**config.mk**
```make
export PLATFORM = ihp-sg13g2
export DESIGN_NAME = serial_adder
export DESIGN_NICKNAME = d
export VERILOG_FILES = /design/src/rtl/serial_adder_pkg.sv /design/src/rtl/serial_adder_full_adder.sv /design/src/rtl/serial_adder.sv
export SDC_FILE = /design/constraint.sdc
export NUM_CORES = 1
export LEC_CHECK = 0
export ABC_CLOCK_PERIOD_IN_PS = 1230
export BUFFER_PORTS_ARGS = -buffer_cell sg13g2_buf_2
export CAP_MARGIN = 20
export CORE_MARGIN = 20
export CORE_UTILIZATION = 50
export DETAILED_ROUTE_END_ITERATION = 6
export PLACE_DENSITY = 0.73
export SETUP_SLACK_MARGIN = 0.4
export SYNTH_ARGS = -nofsm -noshare
export SYNTH_HDL_FRONTEND = slang
export SYNTH_SLANG_ARGS = --single-unit
export TNS_END_PERCENT = 5
```
**constraint.sdc**
```tcl
create_clock -name clk -period 1.23 [get_ports clk]
set_input_delay 0.0615 -clock clk [delete_from_list [all_inputs] [get_ports clk]]
set_output_delay 0.0615 -clock clk [all_outputs]
set_load 0.1 [all_outputs]
```
**src/rtl/serial_adder_pkg.sv**
```systemverilog
// Shared types and helpers for the serial adder.
// Holds the FSM state encoding and the digit-counter width helper.
package serial_adder_pkg;

  typedef enum logic [1:0] {
    IDLE = 2'd0,
    RUN  = 2'd1,
    DONE = 2'd2
  } sa_state_t;

  // Counter width able to hold the value n (0..n) without wrapping.
  // Guarded so a degenerate n of 0 or 1 still yields a 1-bit counter.
  function automatic int sa_cnt_width(input int n);
    if (n <= 1) begin
      return 1;
    end
    return $clog2(n) + 1;
  endfunction

endpackage

```
**src/rtl/serial_adder_full_adder.sv**
```systemverilog
// Bit-level adder cells used by serial_adder.
// full_adder is built from two half_adder cells plus an OR for the carry;
// serial_adder chains DIGIT_W of them into a ripple digit adder.

module half_adder (
  input  logic a,
  input  logic b,
  output logic s,
  output logic c
);

  assign s = a ^ b;
  assign c = a & b;

endmodule

module full_adder (
  input  logic a,
  input  logic b,
  input  logic cin,
  output logic s,
  output logic cout
);

  logic s1;
  logic c1;
  logic c2;

  // First stage: a + b.
  half_adder u_ha0 (
    .a (a),
    .b (b),
    .s (s1),
    .c (c1)
  );

  // Second stage: partial sum + carry-in.
  half_adder u_ha1 (
    .a (s1),
    .b (cin),
    .s (s),
    .c (c2)
  );

  // At most one of the two stage carries can be set.
  assign cout = c1 | c2;

endmodule

```
**src/rtl/serial_adder.sv**
```systemverilog
// Multi-cycle adder: WIDTH-bit operands processed DIGIT_W bits per clock,
// least significant digit first, with a start/busy/done handshake.
//
// Optional feature macro: SUBTRACT_EN
//   defined   -> adds input 'sub'; sub=1 computes A - B as A + ~B + 1
//                (C_in ignored, C_out=1 means no borrow).
//   undefined -> add only, no 'sub' port, no B-inversion logic.
//
// Handshake: start is sampled only in IDLE or DONE; when sampled high the
// operands (and C_in / sub) are latched on that edge and busy rises. busy
// stays high for exactly N = WIDTH/DIGIT_W cycles, then done pulses for one
// cycle with S/C_out valid. S/C_out hold until the next operation completes.
module serial_adder
  import serial_adder_pkg::*;
#(
  parameter int WIDTH   = 8,
  parameter int DIGIT_W = 1
) (
  input  logic             clk,
  input  logic             rst_n,
  input  logic             start,
  input  logic [WIDTH-1:0] A,
  input  logic [WIDTH-1:0] B,
  input  logic             C_in,
`ifdef SUBTRACT_EN
  input  logic             sub,
`endif
  output logic             busy,
  output logic             done,
  output logic [WIDTH-1:0] S,
  output logic             C_out
);

  localparam int N     = WIDTH / DIGIT_W;
  localparam int CNT_W = sa_cnt_width(N);
  localparam logic [CNT_W-1:0] LAST_DIGIT = CNT_W'(N - 1);

  // Reject configurations where the operand does not split into whole digits.
  generate
    if ((WIDTH < 1) || (DIGIT_W < 1) || ((WIDTH % DIGIT_W) != 0)) begin : g_bad_cfg
      $error("serial_adder: WIDTH must be >= 1 and a multiple of DIGIT_W");
    end
  endgenerate

  // Registered state.
  sa_state_t        state_q, state_d;
  logic [WIDTH-1:0] a_q, a_d;
  logic [WIDTH-1:0] b_q, b_d;
  logic [WIDTH-1:0] acc_q, acc_d;
  logic             carry_q, carry_d;
  logic [CNT_W-1:0] cnt_q, cnt_d;
  logic [WIDTH-1:0] s_q, s_d;
  logic             c_out_q, c_out_d;
  logic             busy_q, busy_d;
  logic             done_q, done_d;

  // Values captured when a new operation is accepted.
  logic [WIDTH-1:0] b_load;
  logic             carry_load;

`ifdef SUBTRACT_EN
  // Subtraction folds into addition: invert B once at load time and force
  // the initial carry to 1, so the RUN datapath is identical for both modes.
  assign b_load     = sub ? ~B : B;
  assign carry_load = sub ? 1'b1 : C_in;
`else
  assign b_load     = B;
  assign carry_load = C_in;
`endif

  // Ripple digit adder over the low DIGIT_W bits of the operand shift regs.
  logic [DIGIT_W:0]   chain;
  logic [DIGIT_W-1:0] sum_digit;

  assign chain[0] = carry_q;

  generate
    for (genvar gi = 0; gi < DIGIT_W; gi++) begin : g_digit
      full_adder u_fa (
        .a    (a_q[gi]),
        .b    (b_q[gi]),
        .cin  (chain[gi]),
        .s    (sum_digit[gi]),
        .cout (chain[gi+1])
      );
    end
  endgenerate

  // Accumulator after inserting the new sum digit at the MSB end. After N
  // digits the first digit has travelled down to bit 0.
  logic [WIDTH-1:0] acc_shift;
  assign acc_shift = (acc_q >> DIGIT_W) | (WIDTH'(sum_digit) << (WIDTH - DIGIT_W));

  // Next-state and datapath update for the IDLE/RUN/DONE sequencer.
  always_comb begin
    state_d = state_q;
    a_d     = a_q;
    b_d     = b_q;
    acc_d   = acc_q;
    carry_d = carry_q;
    cnt_d   = cnt_q;
    s_d     = s_q;
    c_out_d = c_out_q;

    case (state_q)
      IDLE, DONE: begin
        if (start) begin
          state_d = RUN;
          a_d     = A;
          b_d     = b_load;
          acc_d   = '0;
          carry_d = carry_load;
          cnt_d   = '0;
        end else begin
          state_d = IDLE;
        end
      end

      RUN: begin
        a_d     = a_q >> DIGIT_W;
        b_d     = b_q >> DIGIT_W;
        acc_d   = acc_shift;
        carry_d = chain[DIGIT_W];
        cnt_d   = cnt_q + CNT_W'(1);
        // Results are published only once the final digit is in, so S/C_out
        // never show a partially built sum.
        if (cnt_q == LAST_DIGIT) begin
          state_d = DONE;
          s_d     = acc_shift;
          c_out_d = chain[DIGIT_W];
        end
      end

      default: begin
        state_d = IDLE;
      end
    endcase

    busy_d = (state_d == RUN);
    done_d = (state_d == DONE);
  end

  // State registers; synchronous active-low reset wins over everything,
  // so an aborted operation never reaches DONE.
  always_ff @(posedge clk) begin
    if (!rst_n) begin
      state_q <= IDLE;
      a_q     <= '0;
      b_q     <= '0;
      acc_q   <= '0;
      carry_q <= 1'b0;
      cnt_q   <= '0;
      s_q     <= '0;
      c_out_q <= 1'b0;
      busy_q  <= 1'b0;
      done_q  <= 1'b0;
    end else begin
      state_q <= state_d;
      a_q     <= a_d;
      b_q     <= b_d;
      acc_q   <= acc_d;
      carry_q <= carry_d;
      cnt_q   <= cnt_d;
      s_q     <= s_d;
      c_out_q <= c_out_d;
      busy_q  <= busy_d;
      done_q  <= done_d;
    end
  end

  assign busy  = busy_q;
  assign done  = done_q;
  assign S     = s_q;
  assign C_out = c_out_q;

endmodule

```
==> impl_metrics.tcl, run 1 <==
set metrics [dict create \
    pwr_cell_area_mw_per_mm2 598.3 \
    overflow 0 \
    synth-warning-count 1 \
    ctsRootBufferMaster "sg13g2_buf_4" \
    crit_path_top_delay_cell "sg13g2_dfrbpq_2" \
    p_switching_mw 0.4633 \
    worst_path_most_repeated_cell "sg13g2_buf_8" \
    worstSetupEndpointType "flop" \
    pwr-share-seq 0.672 \
    initial_core_util 0.5266 \
    dp.final_hpwl_um 4296 \
    die_height_um 123.3 \
    final_hold_viol_count 0 \
    cp_top_family "simple AND/OR/NAND/NOR gates" \
    tritoncts.num_buffers 9 \
    timing.critical_path.fanout_max 7 \
    r2r_setup_slk_ns 0.32 \
    cts_max_level 3 \
    rel_slew_slack 0.9140 \
    synth.area.top_cells "sg13g2_dfrbpq_1 55%, sg13g2_nor2_1 9.0%, sg13g2_mux2_1 7.3%, sg13g2_nor3_1 3.9%, sg13g2_a21oi_2 3.3%" \
    worstPathBufferInverterCount 2 \
    grt_setup_unrepaired "true" \
    core_area_mm2 0.006592 \
    synth_top_area_frac 0.5505 \
    post_synth_instance_area_mm2 0.003471 \
    crit_type "reg2reg" \
    worst_ep_arrival_time_ns 1.02 \
    worstReg2RegEnd "S[5]" \
    final_min_period_over_clock_period 0.7422 \
    detailedRoute.firstPassIterationCount 4 \
    detail_route.drc_violations 0 \
    drv.max_cap_violation_count 0 \
    port_buffers 30 \
    rows 21 \
    die-width_um 123.3 \
    synth_top_cell_by_area "sg13g2_dfrbpq_1" \
    worst_clock_skew_ns 0.004043 \
    worst_path_largest_cell_delay_ns 0.21 \
    hold-worst-slack_ns 0.03062 \
    grt_util_all_layers 0.05693 \
    filler_cell_count 338 \
    pwr-share-clk 0.229 \
    max_freq_mhz 1095 \
    intPower_mw 2.232 \
    critical_path.endpoint "S[5]" \
    count_of_placed_standard_cells_in_the_final_layout_fillers_left_out 294 \
    wirelength_um 6031 \
    post-route-util 0.6835 \
    clock_tree.buffer_depth 2 \
    tritoncts "done" \
    sequential_to_total_area_share_from_yosys_stat 0.5505 \
    postRouteAntennaNets 0 \
    yosys_most_used_dff "sg13g2_dfrbpq_1" \
    startpoint "cnt_q[0]" \
    drv_slew 0 \
    worst_skew_late_latency_ns 0.23 \
    i_o_pin_count 31 \
    layout-drive-gt1-share 0.2789 \
    static-leakage-power_nw 153.8 \
    grt_pass1_vias 1505 \
    place.gp.congestion 0.4976 \
    cell_count_after_placement 262 \
    route.detailed.vias_per_inst 5.048 \
    most_used_standard_cell_by_instance_count_after_synthesis "sg13g2_nor2_1" \
    p_sw_frac 0.1719 \
    most_frequent_cells_after_synthesis "43 x sg13g2_nor2_1, 39 x sg13g2_dfrbpq_1, 15 x sg13g2_nor3_1" \
    route.detailed.wl_per_inst_um 20.51 \
    synthToLayoutAreaGrowth_pct 29.80 \
    drv_fanout 0 \
    postSynthCellCount 188 \
    synth.lib_cells_used.distinct 27 \
    drtIter0Drc 66 \
    antennaDiodeCount 0 \
    run_status "completed" \
    synthesis.area_per_instance_um2 18.46 \
    yosys_register_bits 39 \
    cp.required_ns 1.33 \
    maximum_resistive_drop_on_vdd_v 0.003081 \
    first_pass_grt_wire_length_um 9525 \
    crit-reg2reg-launch "cnt_q[0]" \
    crit_path_start_kind "flop" \
    period_needed_ns 0.9129 \
    clk_pin_slew_worst_paths_ns 0.04 \
    clock_sinks 39 \
    report.final.setup_viol 0 \
    min-delay-path-class "in2reg" \
    totalNegativeSetupSlack_ns 0 \
    tap_cells 0 \
    crit_cells 6 \
    worst_reg_to_reg_path_cell_count 6 \
    worst-slew-pin-transition_ns 0.2156 \
    fp.dieArea_mm2 0.01521 \
    p_comb_frac 0.099 \
    grt_max_degree 9 \
    antenna_found_initial 0 \
    crit_chain "nand3_1 -> nor3_2 -> buf_8 -> buf_8 -> nand2b_1 -> a21oi_2" \
    vias 1484 \
    nNetsFinal 310 \
]
worst min-delay path by stage:
stage,startpoint,end,slack [ns],cells after the start
finish,B[7],b_q[7],0.03,3
global route,B[7],b_q[7],0.01,3
CTS,B[7],b_q[7],0.02,3
detailed placement,rst_n,done,0.23,2
global placement,rst_n,done,0.23,2
floorplan,rst_n,done,0.15,1
registers in the layout, summed over array words and instances (netlist names):
register and flops:
acc_q 7, C_out 1, carry_q 1, state_q 1, cnt_q 4, a_q 8
b_q 8, S 8, done 1
per-layer routing:
layer,global-route usage,part of all wire,up-vias,wire (µm)
Metal5,0,0.0015,-,9
Metal2,0.1504,0.59,624,3538
Metal1,-,-,833,-
Metal3,0.08552,0.40,23,2432
Metal4,0,0.0083,4,50
worst min-delay path, delay by kind of cell:
family | cells | cell delay, ns
buffers and inverters | 1 | 0.06
AND/OR/NAND/NOR | 1 | 0.04
AO/OA/AOI/OAI | 1 | 0.07
cells in the final DEF, fill, tap and decap left out, types with 4 or more instances in the layout:
master,count
sg13g2_dfrbpq_1,35
sg13g2_buf_1,27
sg13g2_tiehi,39
sg13g2_dfrbpq_2,4
sg13g2_nor2_1,42
sg13g2_buf_8,7
sg13g2_buf_4,12
sg13g2_a21oi_2,9
sg13g2_nand2_2,9
sg13g2_buf_2,33
sg13g2_a21oi_1,6
sg13g2_a22oi_1,8
sg13g2_nand2b_1,10
sg13g2_mux2_1,14
sg13g2_nor3_1,13
through the flow:
stage               setup WS, ns  instance area, µm²  total power [mW]
floorplan                 0.1906                3750             2.001
global placement          0.1533                3997             2.045
detailed placement        0.1294                3997             2.050
CTS                       0.3118                4420             2.695
global route              0.2760                4505             2.797
finish                    0.3171                4505             2.695
final cells by class:
type,instances,area (µm²),share of cell area
Clock buffer,14,166.9,0.03705
Clock inverter,1,5.443,0.001208
Inverter,1,5.443,0.001208
Multi-Input combinational cell,133,1397,0.3101
Sequential cell,39,1918,0.4257
Tie cell,39,283.0,0.06283
Timing Repair Buffer,67,729.4,0.1619
power groups by stage:
stage                     sequential, mW  clock [mW]  combinational (mW)
after detailed placement            1.83           0               0.219
final                               1.81       0.617               0.267
after global placement              1.83           0               0.216
after global routing                1.81       0.689               0.294
after CTS                           1.81       0.636               0.250
after floorplan                     1.83           0               0.168
what timing repair did:
| item | CTS | global route |
|---|---|---|
| gates resized for setup | 24 | 6 |
| pin swaps | 3 | 3 |
| hold buffers | 1 | 0 |
| hold endpoints to repair | 1 | 0 |
| setup buffers | 9 | 7 |
| gates cloned | 0 | 0 |
| setup endpoints to repair | 39 | 39 |
logic make-up (layout without fill, tap and decap cells):
| logic type | Yosys count | count (layout) | share of synthesized area |
|---|---|---|---|
| other | 1 | 39 | 0.002091 |
| AO/OA/AOI/OAI | 26 | 26 | 0.08617 |
| buffers and inverters | 15 | 83 | 0.05542 |
| AND/OR/NAND/NOR | 90 | 90 | 0.2201 |
| XOR/XNOR | 3 | 3 | 0.01255 |
| flip-flops | 39 | 39 | 0.5505 |
| multiplexers | 14 | 14 | 0.07319 |
No activity file was read; power rests on OpenSTA's default activity.
==> run 2: changes to the inputs <==
--- a/config.mk
+++ b/config.mk
@@ -5,13 +5,14 @@
 export SDC_FILE = /design/constraint.sdc
 export NUM_CORES = 1
 export LEC_CHECK = 0
-export ABC_CLOCK_PERIOD_IN_PS = 1230
+export ABC_AREA = 1
+export ABC_CLOCK_PERIOD_IN_PS = 900
 export BUFFER_PORTS_ARGS = -buffer_cell sg13g2_buf_2
 export CAP_MARGIN = 20
 export CORE_MARGIN = 20
 export CORE_UTILIZATION = 50
 export DETAILED_ROUTE_END_ITERATION = 6
-export PLACE_DENSITY = 0.73
+export PLACE_DENSITY = 0.74
 export SETUP_SLACK_MARGIN = 0.4
 export SYNTH_ARGS = -nofsm -noshare
 export SYNTH_HDL_FRONTEND = slang
==> constraint.sdc (replaced) <==
create_clock -name clk -period 0.9 [get_ports clk]
set_input_delay 0.045 -clock clk [delete_from_list [all_inputs] [get_ports clk]]
set_output_delay 0.045 -clock clk [all_outputs]
set_load 0.1 [all_outputs]
==> run 2 against run 1 <==
Against the previous run:
- sequential power rose by 37%
- total power rose by 37%
- count of clock-buffer cells in the layout rose by 1
- highest routed layer is now Metal4
- synthesized area fell by 6.2%
- non-clock buffer count fell by 3
- first-iteration DRC count fell by 11%
- largest cell class unchanged
==> impl_metrics.tcl, run 2 <==
set metrics [dict create \
    synth.lib_cells_used.distinct 19 \
    ff_latch_area_mm2 0.001925 \
    final_hold_viol_count 0 \
    grt_max_degree 9 \
    i_o_pin_count 31 \
    nNetsFinal 325 \
    port_buffers 30 \
    static-leakage-power_nw 123.5 \
    run_status "completed" \
    synth-warning-count 1 \
    pwr_cell_area_mw_per_mm2 806.9 \
    wirelength_um 6355 \
    most_frequent_cells_after_synthesis "39 x sg13g2_dfrbpq_1, 37 x sg13g2_nand2_1, 29 x sg13g2_nor3_1" \
    initial_core_util 0.5371 \
    max_freq_mhz 1160 \
    drtIter0Drc 59 \
    route.detailed.vias_per_inst 5.239 \
    worstPathBufferInverterCount 1 \
    postRouteAntennaNets 0 \
    worst_skew_late_latency_ns 0.23 \
    post-route-util 0.7554 \
    worst_path_most_repeated_cell "sg13g2_nand2_2" \
    antennaDiodeCount 0 \
    dp.final_hpwl_um 4654 \
    fp.dieArea_mm2 0.01456 \
    worst_path_largest_cell_delay_ns 0.21 \
    crit_type "reg2reg" \
    crit-reg2reg-launch "cnt_q[1]" \
    synthToLayoutAreaGrowth_pct 40.64 \
    detail_route.drc_violations 0 \
    synth_top_cell_by_area "sg13g2_dfrbpq_1" \
    sequential_to_total_area_share_from_yosys_stat 0.5870 \
    p_comb_frac 0.096 \
    most_used_standard_cell_by_instance_count_after_synthesis "sg13g2_dfrbpq_1" \
    period_needed_ns 0.8624 \
    multiInputGateArea_mm2 0.001276 \
    maximum_resistive_drop_on_vdd_v 0.009913 \
    crit_path_top_delay_cell "sg13g2_dfrbpq_2" \
    worst_ep_arrival_time_ns 0.97 \
    count_of_placed_standard_cells_in_the_final_layout_fillers_left_out 310 \
    antenna_found_initial 0 \
    timing.critical_path.fanout_max 5 \
    postSynthCellCount 202 \
    grt_util_all_layers 0.06451 \
    final_min_period_over_clock_period 0.9582 \
    route.detailed.wl_per_inst_um 20.50 \
    layout-drive-gt1-share 0.2742 \
    cp.required_ns 1.01 \
    synth_top_area_frac 0.5870 \
    worstSetupEndpointType "flop" \
    tritoncts.num_buffers 9 \
    core_area_mm2 0.006060 \
    post_route_design_area_mm2 0.004578 \
    worst_clock_skew_ns 0.006766 \
    drv_fanout 0 \
    filler_cell_count 275 \
    final_common_cell "sg13g2_tiehi" \
    crit_chain "nand2_2 -> nor3_2 -> nand2_2 -> nor2_2 -> buf_2 -> nand2b_1 -> nand2_1" \
    tap_cells 0 \
    timing.hold.worst.start "B[7]" \
    cp_top_family "simple AND/OR/NAND/NOR gates" \
    clock_tree.buffer_depth 2 \
    synthesis.area_per_instance_um2 16.11 \
    rel_slew_slack 0.9137 \
    overflow 0 \
    report.final.setup_viol 0 \
    synth.area.top_cells "sg13g2_dfrbpq_1 59%, sg13g2_nand2_1 8.2%, sg13g2_nor3_1 8.1%, sg13g2_o21ai_1 4.7%, sg13g2_nor2_1 4.5%" \
    drv.max_cap_violation_count 0 \
    first_pass_grt_wire_length_um 10260 \
    die_height_um 120.7 \
    cts_max_level 3 \
    yosys_most_used_dff "sg13g2_dfrbpq_1" \
    p_switching_mw 0.6586 \
    pwr-share-clk 0.232 \
    rows 20 \
    p_sw_frac 0.1783 \
    drv_slew 0 \
    tritoncts "done" \
    grt_setup_unrepaired "true" \
    cell_count_after_placement 288 \
    intPower_mw 3.035 \
    grt_pass1_vias 1693 \
    vias 1624 \
    startpoint "cnt_q[1]" \
    post_synth_instance_area_mm2 0.003255 \
    placement.cell_area_mm2 0.003955 \
    min-delay-path-class "in2reg" \
    clock_sinks 39 \
    yosys_register_bits 39 \
    layout.cells.most_common_list "39 x sg13g2_tiehi, 35 x sg13g2_nand2_1, 31 x sg13g2_dfrbpq_1, 31 x sg13g2_buf_2, 24 x sg13g2_buf_1" \
    crit_path_start_kind "flop" \
    detailedRoute.firstPassIterationCount 4 \
    totalNegativeSetupSlack_ns 0 \
    place.gp.congestion 0.4787 \
    ctsRootBufferMaster "sg13g2_buf_4" \
    worst-slew-pin-transition_ns 0.2165 \
    die-width_um 120.7 \
    pwr-share-seq 0.672 \
    clk_pin_slew_worst_paths_ns 0.05 \
]
## run 2: cell count changes in the layout (fill, tap and decap cells not counted), sizes merged, moves of 2 or more
cell    change
xnor2       -2
a21oi       -2
nor3       +14
mux2       -14
nand2b      -8
nor2b       -2
nand2      +31
inv        +11
nand3       +9
o21ai      +15
and2        -3
a22oi       -6
buf         -2
nor2       -22
## run 2: kinds of logic (layout without fill, tap and decap cells)
family	Yosys count	count (layout)	share of synthesized area
buffers and inverters	22	92	0.04571
AO/OA/AOI/OAI	32	32	0.09028
flip-flops	39	39	0.5870
other	1	39	0.002230
AND/OR/NAND/NOR	108	108	0.2748
## run 2: per-layer routing
layer	vias up	track usage	wire length [µm]
Metal1	874	-	-
Metal2	728	0.1702	3607
Metal3	22	0.09707	2670
Metal4	0	0	77
Metal5	-	0	0
## run 2: final cells by class
cell class	instances	area share
clock buffers	15	0.03805
repair buffers	64	0.1835
flip-flops and latches	39	0.4205
multi-input cells	140	0.2786
tie cells	39	0.06183
inverters	12	0.01625
clock inverters	1	0.001189
## run 2: path summary, 6_finish.rpt
path / to / slack, ns / cells past startpoint
worst max register to register: S[7] / 0.04 / 7
worst min register to register: S[3] / 0.31 / 2
worst max-delay path: S[7] / 0.04 / 7
worst min-delay path: b_q[7] / 0.02 / 3
## run 2: worst register-to-register path: stages, from the launching register on
cell,delay (ns)
sg13g2_dfrbpq_2,0.21
sg13g2_nand2_2,0.07
sg13g2_nor3_2,0.10
sg13g2_nand2_2,0.08
sg13g2_nor2_2,0.07
sg13g2_buf_2,0.11
sg13g2_nand2b_1,0.06
sg13g2_nand2_1,0.03
## run 2: power by group through the flow
stage,sequential (mW),clock [mW],combinational [mW]
after floorplan,2.51,0,0.178
after global placement,2.51,0,0.290
after detailed placement,2.51,0,0.295
after CTS,2.48,0.872,0.315
after global routing,2.49,0.955,0.397
final,2.48,0.858,0.353
## run 2: repair_timing
| item | 4_1_cts | 5_1_grt |
|---|---|---|
| pin swaps | 4 | 10 |
| resized for setup | 14 | 46 |
| hold buffers | 0 | 1 |
| setup endpoints to repair | 50 | 50 |
| hold endpoints to repair | 0 | 1 |
| setup buffers | 4 | 1 |
| gates cloned | 0 | 0 |
## run 2: per-stage QoR
| step | hold WS (ns) | setup WS (ns) | power [mW] |
|---|---|---|---|
| after CTS | 0.009559 | 0.05073 | 3.667 |
| after detailed placement | 0.2499 | -0.02857 | 2.803 |
| after global routing | -0.001625 | -0.03322 | 3.839 |
| after global placement | 0.2400 | -0.02193 | 2.797 |
| after floorplan | 0.1734 | -0.1624 | 2.689 |
| final | 0.01881 | 0.03759 | 3.694 |
==> run 3: changes to the inputs <==
--- a/config.mk
+++ b/config.mk
@@ -9,10 +9,13 @@
 export ABC_CLOCK_PERIOD_IN_PS = 900
 export BUFFER_PORTS_ARGS = -buffer_cell sg13g2_buf_2
 export CAP_MARGIN = 20
+export CELL_PAD_IN_SITES_DETAIL_PLACEMENT = 1
+export CELL_PAD_IN_SITES_GLOBAL_PLACEMENT = 1
 export CORE_MARGIN = 20
-export CORE_UTILIZATION = 50
+export CORE_UTILIZATION = 44
 export DETAILED_ROUTE_END_ITERATION = 6
-export PLACE_DENSITY = 0.74
+export MAX_ROUTING_LAYER = Metal4
+export PLACE_DENSITY_LB_ADDON = 0.1
 export SETUP_SLACK_MARGIN = 0.4
 export SYNTH_ARGS = -nofsm -noshare
 export SYNTH_HDL_FRONTEND = slang
==> run 3 against run 2 <==
Against the previous run:
- the flow now finishes with violations (setup timing)
- first-iteration DRC count increased by 25%
- core utilization is 7.4 points lower
- non-clock buffer count increased by 5
- combinational power rose by 22%
- sequential share of layout area down 2.3 points
- final cell count rose by 1.3%
- global-route usage up 2.4 points
- critical endpoint unchanged
- highest routed layer unchanged
==> impl_metrics.tcl, run 3 (synthesized netlist as in run 2, its figures left out) <==
set metrics [dict create \
    run_status "complete, but fails checks" \
    failed_checks "setup timing" \
    i_o_pin_count 31 \
    cp.required_ns 1.01 \
    grt_pass1_vias 1765 \
    worst_clock_skew_ns 0.01045 \
    detail_route.drc_violations 0 \
    worstSetupEndpointType "flop" \
    final_min_period_over_clock_period 1.068 \
    final_hold_viol_count 0 \
    critical_path.endpoint "S[7]" \
    multiInputGateArea_mm2 0.001372 \
    timing.critical_path.fanout_max 5 \
    layout-drive-gt1-share 0.3471 \
    grt_util_all_layers 0.08895 \
    r2r_setup_slk_ns -0.06 \
    core_area_mm2 0.007105 \
    max_freq_mhz 1040 \
    tritoncts "done" \
    antennaDiodeCount 0 \
    dp.final_hpwl_um 5063 \
    detailroute.wirelength.metal4_um 66 \
    antenna_found_initial 0 \
    rows 22 \
    tritoncts.num_buffers 9 \
    clk_pin_slew_worst_paths_ns 0.05 \
    postRouteAntennaNets 0 \
    crit_path_start_kind "flop" \
    drv_fanout 0 \
    min-delay-path-class "in2reg" \
    crit-reg2reg-launch "cnt_q[2]" \
    route.detailed.vias_per_inst 5.268 \
    final_common_cell "sg13g2_tiehi" \
    worst-slew-pin-transition_ns 0.2186 \
    metal3_length_um 3115 \
    drv_slew 0 \
    vias 1654 \
    initial_core_util 0.4581 \
    filler_cell_count 450 \
    synthToLayoutAreaGrowth_pct 48.77 \
    maximum_resistive_drop_on_vdd_v 0.006946 \
    worst_skew_late_latency_ns 0.23 \
    drv.max_cap_violation_count 0 \
    worstReg2RegEnd "S[7]" \
    static-leakage-power_nw 146.4 \
    worst_reg_to_reg_path_cell_count 7 \
    crit_type "reg2reg" \
    grt_setup_unrepaired "true" \
    place.gp.congestion 0.5947 \
    clock_sinks 39 \
    startpoint "cnt_q[2]" \
    overflow 0 \
    worst_ep_arrival_time_ns 1.07 \
    detailedRoute.firstPassIterationCount 4 \
    period_needed_ns 0.9613 \
    first_pass_grt_wire_length_um 11220 \
    drtIter0Drc 74 \
    clock_tree.buffer_depth 2 \
    route.detailed.wl_per_inst_um 24.55 \
    timing.hold.worst.start "A[7]" \
    ff_latch_area_mm2 0.001927 \
    metal2_length_um 4527 \
    pwr_cell_area_mw_per_mm2 777.9 \
    post_route_design_area_mm2 0.004843 \
    placement.cell_area_mm2 0.003983 \
    tap_cells 0 \
    report.final.setup_viol 8 \
    placement.setup.worst_slack_ns 0.007461 \
    layout_setup_ws_ns -0.06127 \
    fp.dieArea_mm2 0.01588 \
    rel_slew_slack 0.9128 \
    layout.cells.most_common_list "39 x sg13g2_tiehi, 30 x sg13g2_dfrbpq_1, 27 x sg13g2_nand2_1, 27 x sg13g2_buf_2, 24 x sg13g2_buf_1" \
    wirelength_um 7710 \
    power_mw 3.767 \
    cts_max_level 3 \
    die-width_um 126.0 \
    grt_max_degree 9 \
    ctsRootBufferMaster "sg13g2_buf_4" \
    die_height_um 126.0 \
    hold-worst-slack_ns 0.008506 \
    nNetsFinal 330 \
    port_buffers 30 \
]
## run 3: what timing repair did
item / CTS / global route
setup buffers: 8 / 2
pin swaps: 2 / 13
endpoints found under the hold margin: 0 / 1
hold buffers: 0 / 1
gates resized for setup: 8 / 77
endpoints found under the setup margin: 50 / 50
## run 3: where the power goes
part,switching [mW],internal [mW],total [mW]
logic,0.239,0.192,0.431
clock network,0.421,0.432,0.853
registers,0.0355,2.45,2.48
## run 3: layer usage
metal   GRT usage  share of wire  vias to the layer above
Metal5          -              0                        -
Metal3    0.09914           0.40                       18
Metal4          0         0.0086                        0
Metal2     0.1644           0.59                      748
Metal1          -              -                      888
## run 3: worst max-delay path, stage by stage (launching register included)
cell	delay (ns)
sg13g2_dfrbpq_1	0.20
sg13g2_inv_1	0.06
sg13g2_nor3_2	0.14
sg13g2_nand2_2	0.11
sg13g2_nor2_2	0.09
sg13g2_buf_2	0.12
sg13g2_nand2b_1	0.07
sg13g2_nand2_1	0.04
## run 3: stage by stage
stage	TNS (ns)	cells	utilization
after floorplan	-3.815	240	-
after global placement	0	288	0.5605
after detailed placement	0	288	0.5605
after CTS	0	311	0.6019
after global routing	-0.9471	314	0.6816
final	-0.1846	314	0.6816
## run 3: worst min-delay path by stage
stage | to | cells after the start
after floorplan | a_q[7] | 2
after global placement | b_q[7] | 3
after detailed placement | b_q[7] | 3
after CTS | b_q[7] | 3
after global routing | a_q[7] | 3
final | a_q[7] | 3
## run 3: layout make-up
class	instances	area share
tie cells	39	0.05845
clock inverters	1	0.001124
multi-input cells	140	0.2833
inverters	12	0.01574
clock buffers	14	0.03447
flip-flops and latches	39	0.3979
repair buffers	69	0.2091
